===== config.mk =====
export PLATFORM = asap7
export DESIGN_NAME = scope_capture
export DESIGN_NICKNAME = d
export VERILOG_FILES = /design/src/rtl/scope_capture_pkg.sv /design/src/rtl/scope_ram.sv /design/src/rtl/scope_capture.sv
export SDC_FILE = /design/constraint.sdc
export NUM_CORES = 2
export LEC_CHECK = 0
export ABC_CLOCK_PERIOD_IN_PS = 893
export BUFFER_PORTS_ARGS = -buffer_cell BUFx2_ASAP7_75t_R
export CORE_UTILIZATION = 60
export CORNER = WC
export CTS_BUF_LIST = BUFx2_ASAP7_75t_R
export CTS_CLUSTER_DIAMETER = 10
export CTS_CLUSTER_SIZE = 30
export DETAILED_ROUTE_END_ITERATION = 8
export PLACE_DENSITY = 0.77
export SLEW_MARGIN = 40
export SYNTH_ARGS = -nofsm -noshare
export SYNTH_HDL_FRONTEND = slang
export SYNTH_SLANG_ARGS = --single-unit
export TNS_END_PERCENT = 5

===== constraint.sdc =====
# times in ps, capacitances in fF
create_clock -name clk -period 893 [get_ports clk]
set_input_delay 133.95 -clock clk [delete_from_list [all_inputs] [get_ports clk]]
set_output_delay 133.95 -clock clk [all_outputs]
set_load 0.5 [all_outputs]

===== src/rtl/scope_capture_pkg.sv =====
// Shared audio/scope definitions: capture state encoding, display sample width
// and the reduction from 24-bit codec samples to 8-bit offset-binary pixels.
package scope_capture_pkg;

   localparam int DISP_W = 8;

   typedef enum logic [2:0] {
      ST_IDLE,
      ST_PRE,
      ST_WAIT,
      ST_POST,
      ST_DONE
   } scope_state_e;

   // Keep the top byte and flip its sign bit: signed -128 -> 0, 0 -> 128.
   function automatic logic [DISP_W-1:0] to_disp(input logic [23:0] smp);
      logic unused_lsb;
      unused_lsb = ^smp[15:0];
      return {~smp[23], smp[22:16]};
   endfunction

endpackage


===== src/rtl/scope_ram.sv =====
// Simple dual-port frame buffer: one write port, one registered read port on
// the same clock. The read register resets so the display output starts at 0.
module scope_ram #(
   parameter int ADDR_W = 9,
   parameter int DATA_W = 8
) (
   input  logic              clk,
   input  logic              rst,
   input  logic              we,
   input  logic [ADDR_W-1:0] wr_addr,
   input  logic [DATA_W-1:0] wr_data,
   input  logic [ADDR_W-1:0] rd_addr,
   output logic [DATA_W-1:0] rd_data
);

   logic [DATA_W-1:0] mem [1 << ADDR_W];
   logic [DATA_W-1:0] rd_q;

   always_ff @(posedge clk) begin
      if (we) mem[wr_addr] <= wr_data;
   end

   always_ff @(posedge clk or posedge rst) begin
      if (rst) rd_q <= '0;
      else     rd_q <= mem[rd_addr];
   end

   assign rd_data = rd_q;

endmodule


===== src/rtl/scope_capture.sv =====
// Triggered capture of one display frame from the I2S sample stream; the frame
// is read back trigger-relative, index 0 being the oldest pre-trigger sample.
//
// state | meaning
// IDLE  | no capture since reset
// PRE   | storing the PRETRIG pre-trigger samples
// WAIT  | storing samples while looking for the trigger or the timeout
// POST  | storing the remainder of the frame after the trigger sample
// DONE  | frame held, no writes until re-armed
module scope_capture
   import scope_capture_pkg::*;
#(
   parameter int ADDR_W  = 9,
   parameter int PRETRIG = 64,
   parameter int TIMEOUT = 4095
) (
   input  logic              clk,
   input  logic              reset,
   input  logic              sampleclk,
   input  logic [23:0]       snd_l,
   input  logic [23:0]       snd_r,
   input  logic              ch_sel,
   input  logic [7:0]        trig_level,
   input  logic              trig_rising,
   input  logic              arm,
   input  logic [ADDR_W-1:0] rd_addr,
   output logic [DISP_W-1:0] rd_data,
   output logic              busy,
   output logic              done,
   output logic              auto_trig
);

   localparam int DEPTH    = 1 << ADDR_W;
   localparam int POST_LEN = DEPTH - PRETRIG;
   localparam int TO_W     = (TIMEOUT > 0) ? $clog2(TIMEOUT + 1) : 1;

   localparam logic [ADDR_W-1:0] PRE_OFS   = ADDR_W'(PRETRIG);
   localparam logic [ADDR_W-1:0] PRE_LOAD  = ADDR_W'(PRETRIG - 1);
   localparam logic [ADDR_W-1:0] POST_LOAD = ADDR_W'(POST_LEN - 2);
   localparam logic [TO_W-1:0]   TO_LOAD   = TO_W'(TIMEOUT);

   scope_state_e      state_q, state_d;
   logic              sync1_q, sync2_q, sync3_q;
   logic              tick_q, tick_d;
   logic [ADDR_W-1:0] wp_q, wp_d;
   logic [ADDR_W-1:0] cnt_q, cnt_d;
   logic [TO_W-1:0]   to_q, to_d;
   logic [ADDR_W-1:0] trig_ptr_q, trig_ptr_d;
   logic signed [7:0] prev_q, prev_d;
   logic              auto_q, auto_d;
   logic              busy_q, busy_d;
   logic              done_q, done_d;

   logic [23:0]        sel;
   logic signed [7:0]  s8;
   logic signed [7:0]  lvl;
   logic               hit;
   logic               timed_out;
   logic               ram_we;
   logic [DISP_W-1:0]  ram_wdata;
   logic [ADDR_W-1:0]  rd_phys;

   always_comb begin
      state_d    = state_q;
      wp_d       = wp_q;
      cnt_d      = cnt_q;
      to_d       = to_q;
      trig_ptr_d = trig_ptr_q;
      prev_d     = prev_q;
      auto_d     = auto_q;
      ram_we     = 1'b0;

      tick_d    = sync2_q & ~sync3_q;
      sel       = ch_sel ? snd_r : snd_l;
      s8        = signed'(sel[23:16]);
      lvl       = signed'(trig_level);
      ram_wdata = to_disp(sel);
      hit       = trig_rising ? ((prev_q < lvl) && (s8 >= lvl))
                              : ((prev_q > lvl) && (s8 <= lvl));
      timed_out = (TIMEOUT != 0) && (to_q == '0);

      case (state_q)
         ST_IDLE, ST_DONE: begin
            // arm wins over a coincident tick; that tick is not stored
            if (arm) begin
               state_d = (PRETRIG == 0) ? ST_WAIT : ST_PRE;
               wp_d    = '0;
               cnt_d   = PRE_LOAD;
               to_d    = TO_LOAD;
               auto_d  = 1'b0;
            end
         end
         ST_PRE: begin
            if (tick_q) begin
               ram_we = 1'b1;
               wp_d   = wp_q + 1'b1;
               prev_d = s8;
               if (cnt_q == '0) begin
                  state_d = ST_WAIT;
                  to_d    = TO_LOAD;
               end else begin
                  cnt_d = cnt_q - 1'b1;
               end
            end
         end
         ST_WAIT: begin
            if (tick_q) begin
               ram_we = 1'b1;
               wp_d   = wp_q + 1'b1;
               prev_d = s8;
               if (hit || timed_out) begin
                  trig_ptr_d = wp_q;
                  auto_d     = ~hit;
                  cnt_d      = POST_LOAD;
                  state_d    = (POST_LEN == 1) ? ST_DONE : ST_POST;
               end else begin
                  to_d = to_q - 1'b1;
               end
            end
         end
         ST_POST: begin
            if (tick_q) begin
               ram_we = 1'b1;
               wp_d   = wp_q + 1'b1;
               if (cnt_q == '0) state_d = ST_DONE;
               else             cnt_d   = cnt_q - 1'b1;
            end
         end
         default: state_d = ST_IDLE;
      endcase

      busy_d = state_d inside {ST_PRE, ST_WAIT, ST_POST};
      done_d = (state_d == ST_DONE);
   end

   always_ff @(posedge clk or posedge reset) begin
      if (reset) begin
         state_q    <= ST_IDLE;
         sync1_q    <= 1'b0;
         sync2_q    <= 1'b0;
         sync3_q    <= 1'b0;
         tick_q     <= 1'b0;
         wp_q       <= '0;
         cnt_q      <= '0;
         to_q       <= '0;
         trig_ptr_q <= '0;
         prev_q     <= '0;
         auto_q     <= 1'b0;
         busy_q     <= 1'b0;
         done_q     <= 1'b0;
      end else begin
         state_q    <= state_d;
         sync1_q    <= sampleclk;
         sync2_q    <= sync1_q;
         sync3_q    <= sync2_q;
         tick_q     <= tick_d;
         wp_q       <= wp_d;
         cnt_q      <= cnt_d;
         to_q       <= to_d;
         trig_ptr_q <= trig_ptr_d;
         prev_q     <= prev_d;
         auto_q     <= auto_d;
         busy_q     <= busy_d;
         done_q     <= done_d;
      end
   end

   assign rd_phys = trig_ptr_q - PRE_OFS + rd_addr;

   scope_ram #(
      .ADDR_W (ADDR_W),
      .DATA_W (DISP_W)
   ) u_ram (
      .clk     (clk),
      .rst     (reset),
      .we      (ram_we),
      .wr_addr (wp_q),
      .wr_data (ram_wdata),
      .rd_addr (rd_phys),
      .rd_data (rd_data)
   );

   assign busy      = busy_q;
   assign done      = done_q;
   assign auto_trig = auto_q;

endmodule


## Word level (Yosys, flattened, before mapping)

Memory sizes are Yosys's and may differ from the RTL's. A register that Yosys moved wholly into a read port is not among the register bits.
Index checks and enable logic that the tools add are counted.

- $add $sub $neg: 5
- $lt $le $gt $ge: 4
- Equality and inequality tests: 17
- Muxes and demuxes: 33
- Bitwise gates (word level): 4
- Reduce and logical (&&, ||, !) cells: 21

Operators by type and width:

| operator | count |
|---|---|
| 9-bit two-way mux | 7 |
| 12-bit two-way mux | 5 |
| 12-bit one-hot mux with 3 select lines | 1 |
| 9-bit one-hot mux with 3 select lines | 1 |
| 24-bit two-way mux | 1 |
| 3-bit two-way mux | 7 |
| 9-bit one-hot mux with 2 select lines | 1 |
| 2-bit != test, second input constant | 7 |
| 3-bit by 2-bit == test with 1-bit output, second input constant | 4 |
| 12-bit zero test | 1 |
| 3-bit one-hot mux with 4 select lines | 1 |
| 6-bit AND reduction | 2 |
| 12-bit by 1-bit subtractor with 12-bit output, second input constant | 1 |
| 9-bit by 1-bit adder with 9-bit output, second input constant | 1 |
| 9-bit adder | 1 |
| 9-bit zero test | 1 |
| 3-bit nonzero test | 3 |
| 9-bit by 1-bit subtractor with 9-bit output, second input constant | 1 |
| 9-bit by 7-bit subtractor with 9-bit output, second input constant | 1 |
| 8-bit >= comparator | 1 |
| 8-bit greater-than comparator | 1 |
| 8-bit less-or-equal comparator | 1 |
| 8-bit < comparator | 1 |
| 1-bit two-way mux | 8 |
| other kinds (15) | 25 |

- Register bits after elaboration: 57
- Bits in writable memories: 4096
- Bits of input ports: 71
- Logic and storage cells: 98
- Memories kept: 1

Memories:

| name | depth | width | read ports | clocked after Yosys merged registers in | write ports | line | RTL |
|---|---|---|---|---|---|---|---|
| u_ram.mem | 512 | 8 | 1 | 1 | 1 | scope_ram.sv:16 | `logic [DATA_W-1:0] mem [1 << ADDR_W];` |

## Logic depth before layout (Yosys ltp)

- Depth in word-level cells: 10
- Gate-level depth with buffers: 19
- Gate-level depth less buffers: 15

## Hierarchy

From an unflattened synthesis, not the netlist that was laid out.

- Cell total of the unflattened synthesis: 21737
- Area, all modules: 2808.166 um^2

By module, submodules not included:

| module | instances | cells each | area each (um^2) | sequential area each (um^2) |
|---|---|---|---|---|
| scope_ram | 1 | 21319 | 2751.990 | 1197.426 |
| scope_capture | 1 | 418 | 56.177 | 21.228 |

## Least setup slack after synthesis

OpenSTA, ideal clock, no wires.

- Path type: input to register
- Start point: input port rd_addr[0]
- End point: register u_ram.rd_q[4], in the netlist u_ram.rd_data[4], read port of u_ram.mem
- Library setup time: 33.0 ps
- Data arrival time: 832.1 ps
- Required time: 860.0 ps
- Setup slack: 28.0 ps
- Stages: 17
- Path buffers: 5
- Cell sequence: AND2x2 -> FAx1 -> INVx1 -> FAx1 -> BUFx2 -> OR2x2 -> BUFx2 -> BUFx2 -> BUFx2 -> OR3x1 -> OA211x2 -> AO21x1 -> OA21x2 -> NAND2x1 -> AND3x1 -> OA211x2 -> BUFx3

- Word-level cells in the longest chain between the ends: 1

Ends and longest elaborated chain:

| element | line | RTL |
|---|---|---|
| start, declared | scope_capture.sv:26 | `input logic [ADDR_W-1:0] rd_addr,` |
| 9-bit adder | scope_capture.sv:168 | `assign rd_phys = trig_ptr_q - PRE_OFS + rd_addr;` |
| end, declared | scope_ram.sv:17 | `logic [DATA_W-1:0] rd_q;` |

No other way between the ends.
A chain may end at the register's enable or synchronous reset.

## Worst setup path after layout

- Start point: register trig_ptr_q[0]
- End point: register u_ram.rd_q[5], in the netlist u_ram.rd_data[5], read port of u_ram.mem

- Word-level cells in the longest chain between the ends: 2

Ends and longest elaborated chain:

| element | line | RTL |
|---|---|---|
| start, declared | scope_capture.sv:48 | `logic [ADDR_W-1:0] trig_ptr_q, trig_ptr_d;` |
| start signal, assigned | scope_capture.sv:160 | `trig_ptr_q <= trig_ptr_d;` |
| 9-bit by 7-bit subtractor with 9-bit output | scope_capture.sv:168 |  |
| 9-bit adder | scope_capture.sv:168 |  |

No other way between the ends.

==> results.ini <==
[run_status]
status = complete, but fails checks
violations = negative setup slack

[place]
portBuffers = 49
place_ws_ps = -64.76
place_hpwl_um = 43600
postPlaceCellArea_um2 = 2892
dp_cells = 22070
routabilityCongestion = 0.5998

[synth]
yosysWarnings = 1
synth_comb_area_leader = simple AND/OR/NAND/NOR gates
synth_compound_area_share_pct = 22.13
synthAdderAreaFrac_pct = 0.04951
synth_seq_cells = 4160
synth.yosys.seq_area_share_pct = 43.11
syn_area_per_cell_um2 = 0.1330
synthSimpleGateAreaFrac_pct = 29.19
synthCells = 21260
ys_types = 40
syn_area_um2 = 2827
synth_xor_area_share_pct = 0.1707

[worst_setup_path]
required_ps = 1174
r2r_start = trig_ptr_q[0]$_DFFE_PP0P_
crit_buf_inv = 7
cp-end-kind = register
critPathMaxFanout = 28
path_cells = INVx1 -> AND2x2 -> FAx1 -> INVx1 -> FAx1 -> BUFx3 -> BUFx4f -> NAND2x2 -> BUFx6f -> BUFx6f -> BUFx6f -> OA33x2 -> AND3x1 -> OR3x1 -> OA21x2 -> NAND2x1 -> AND3x2 -> OA211x2
path_depth = 18
slowest_delay_ps = 125
crit_start = trig_ptr_q[0]$_DFFE_PP0P_
start_kind = register
rr_worst_depth = 18
path_delay_family = buffers and inverters
crit_path_end = u_ram.rd_data[5]$_DFF_PP0_
r2r-end = u_ram.rd_data[5]$_DFF_PP0_
arrival_ps = 1227
cpMaxStageDelayCell = DFFASRHQNx1
crit_top_cell = BUFx6f
r2r_setup_slack_ps = -53
criticalPathCategory = reg2reg

[route]
vias_per_cell = 8.508
drtIter0Drc = 4961
wl_per_cell_um = 2.870
drc = 0
firstDrtPassIters = 6
vias = 192100
wirelength_um = 64800
drtAntennaViolNets = 0

[cells_and_area]
final_nets = 21780
fillCellCount = 23560
final_cell_mix = 6376 x NAND2x1, 4183 x OA21x2, 4096 x DFFHQNx1, 2195 x AND2x2, 1073 x BUFx3
layout_commonest_cell = NAND2x1
final_cells = 22580
drive_above_1_share_pct = 45.84
final_cell_area_um2 = 2953
syn_to_final_growth_pct = 4.462
utilization_pct = 63.04
antennaDiodeCount = 0

[global_routing]
first_global_vias = 166500
grt_usage_pct = 14.97
grt_max_degree = 79
gr-total-overflow = 0
grt_pass1_wl_um = 95640

[sta]
tns_ps = -388.9
relSlewSlack_pct = 37.09
final-setup-viol-count = 8
hold_viol_final = 0
setup_ws_ps = -53.29
skew_ps = 49.68
fin_hold_ws_ps = 47.45
fmax_mhz = 1057
post-route-period-util_pct = 106.0
slew_violations = 0
min_period_ps = 946.3
rsz0062_at_grt = true
worst_slew_pin_slew_ps = 201.3

[floorplanning]
core-area_um2 = 4685
initial_core_util_pct = 60.34
rows = 253
dieArea_um2 = 4990
ios = 82
die_h_um = 70.64
die_w_um = 70.64

[power]
power.total_mw = 7.495
swShare_pct = 27.81
leakagePower_nw = 40940
comb_power_share_pct = 16.4
pwr_density_cell_nw_per_um2 = 2538
pwr-share-clk_pct = 22.1
worst_ir_drop_vdd_mv = 1.780
power_frac_seq_pct = 61.6
cell_internal_pwr_mw = 5.369
p_switching_mw = 2.084

[cts]
cts_buffers = 182
clockRootBuffer = BUFx2
clock_sinks = 4160
htree_num_levels = 4
cts_tree = done
insertion_delay_ps = 323
cts.reportedPaths.clkPinSlew_ps = 152
clk_path_buf_depth = 4

[hold_path]
hold_path_depth = 1
hold_class = reg2reg

[job]
drv_cap = 0

## logic make-up (layout without fill, tap and decap cells)
logic type | after synthesis | in the layout
adders and majority gates | 9 | 9
xor gates and xnor gates | 30 | 30
and+or+nand+nor | 9427 | 9427
AOI/OAI and AO/OA | 5646 | 5646
DFF | 4160 | 4160
buffers and inverters | 1982 | 2481
other | 1 | 64
## routing by layer
metal  track usage (%)  vias to the layer above  wire length, um
M2               37.45                   107000            23950
M7                   0                        -                3
M5               2.280                       17             1489
M3               29.93                    12000            30790
M6                   0                        2                8
M4               3.504                      771             8557
M1                   -                    72300                -
## cell type report
class	count	area [um^2]	area share [%]
inverters	65	2.945	0.09973
repair buffers	2119	215.6	7.302
flip-flops and latches	4160	1219	41.27
tie cells	64	2.799	0.09479
multi-input cells	15110	1458	49.36
well taps	761	22.19	0.7514
clock buffers	203	14.80	0.5011
clock inverters	94	18.41	0.6236
## worst min path at each step
stage / slack, ps / endpoint / start
floorplan: 67 / sync2_q$_DFF_PP0_ / sync1_q$_DFF_PP0_
global placement: 68 / sync2_q$_DFF_PP0_ / sync1_q$_DFF_PP0_
detailed placement: 68 / sync2_q$_DFF_PP0_ / sync1_q$_DFF_PP0_
CTS: 2 / u_ram.rd_data[6]$_DFF_PP0_ / rd_addr[7]
global route: 6 / u_ram.rd_data[6]$_DFF_PP0_ / rd_addr[6]
finish: 47 / sync3_q$_DFF_PP0_ / sync2_q$_DFF_PP0_
## synthesized netlist by cell type
| master | n | area (um^2) |
|---|---|---|
| NOR2x1 | 35 | 3.062 |
| AND3x1 | 366 | 32.02 |
| OAI22x1 | 20 | 2.916 |
| OR3x1 | 322 | 28.17 |
| AOI22x1 | 11 | 1.604 |
| DFFHQNx1 | 4096 | 1194 |
| AOI21x1 | 89 | 10.38 |
| OA22x2 | 5 | 0.7290 |
| BUFx4f | 28 | 3.266 |
| DFFASRHQNx1 | 64 | 24.26 |
| NAND2x1 | 6378 | 557.9 |
| AO33x2 | 451 | 65.76 |
| OA211x2 | 74 | 8.631 |
| AOI221x1 | 6 | 1.225 |
| FAx1 | 3 | 0.6124 |
| OA222x2 | 1 | 0.1750 |
| AND5x1 | 3 | 0.3499 |
| AND4x1 | 15 | 1.531 |
| TIEHIx1 | 1 | 0.04374 |
| XOR2x2 | 8 | 1.283 |
| INVx1 | 65 | 2.843 |
| BUFx3 | 128 | 11.20 |
| OA21x2 | 4183 | 426.9 |
| BUFx2 | 1710 | 124.7 |
| MAJx2 | 6 | 0.7873 |
| OR5x1 | 4 | 0.4666 |
| AO22x1 | 2 | 0.2624 |
| AND2x2 | 2195 | 192.0 |
| OA33x2 | 518 | 75.52 |
| OR2x2 | 103 | 9.010 |
| XNOR2x2 | 21 | 3.368 |
| NAND3x1 | 2 | 0.3208 |
| OAI21x1 | 69 | 8.048 |
| AOI211x1 | 6 | 1.050 |
| AO221x1 | 67 | 9.769 |
| BUFx6f | 36 | 5.249 |
| OR4x1 | 4 | 0.4082 |
| XNOR2x1 | 1 | 0.1750 |
| BUFx12f | 15 | 3.937 |
| AO21x1 | 144 | 12.60 |
## power by group through the flow
stage / registers [mW] / logic, mW / clock network (mW)
floorplan: 4.70 / 0.915 / 0
global placement: 4.72 / 1.13 / 0
detailed placement: 4.72 / 1.17 / 0
CTS: 4.61 / 1.19 / 1.65
global route: 4.63 / 1.27 / 1.77
finish: 4.61 / 1.23 / 1.65
## what timing repair did
item	CTS	global route
setup endpoints to repair	8	8
hold buffers	130	14
gates cloned	0	6
pin swaps	1	12
endpoints found under the hold margin	1222	75
setup buffers	0	7
## worst reg2reg max path: stages (launching register included)
cell and delay (ps):
DFFASRHQNx1 125, INVx1 27, AND2x2 35, FAx1 24, INVx1 29, FAx1 69, BUFx3 49, BUFx4f 39
NAND2x2 30, BUFx6f 47, BUFx6f 49, BUFx6f 58, OA33x2 61, AND3x1 31, OR3x1 49, OA21x2 39
NAND2x1 35, AND3x2 61, OA211x2 45
## sequential cells by signal, indices dropped and copies added (netlist names)
name / cells
to_q: 12
u_ram.rd_data: 8
sync1_q: 1
prev_q: 8
tick_q: 1
u_ram.mem: 4096
auto_trig: 1
cnt_q: 9
wp_q: 9
sync3_q: 1
sync2_q: 1
busy: 1
state_q: 2
done: 1
trig_ptr_q: 9
Power figures use the tool's default switching activity.
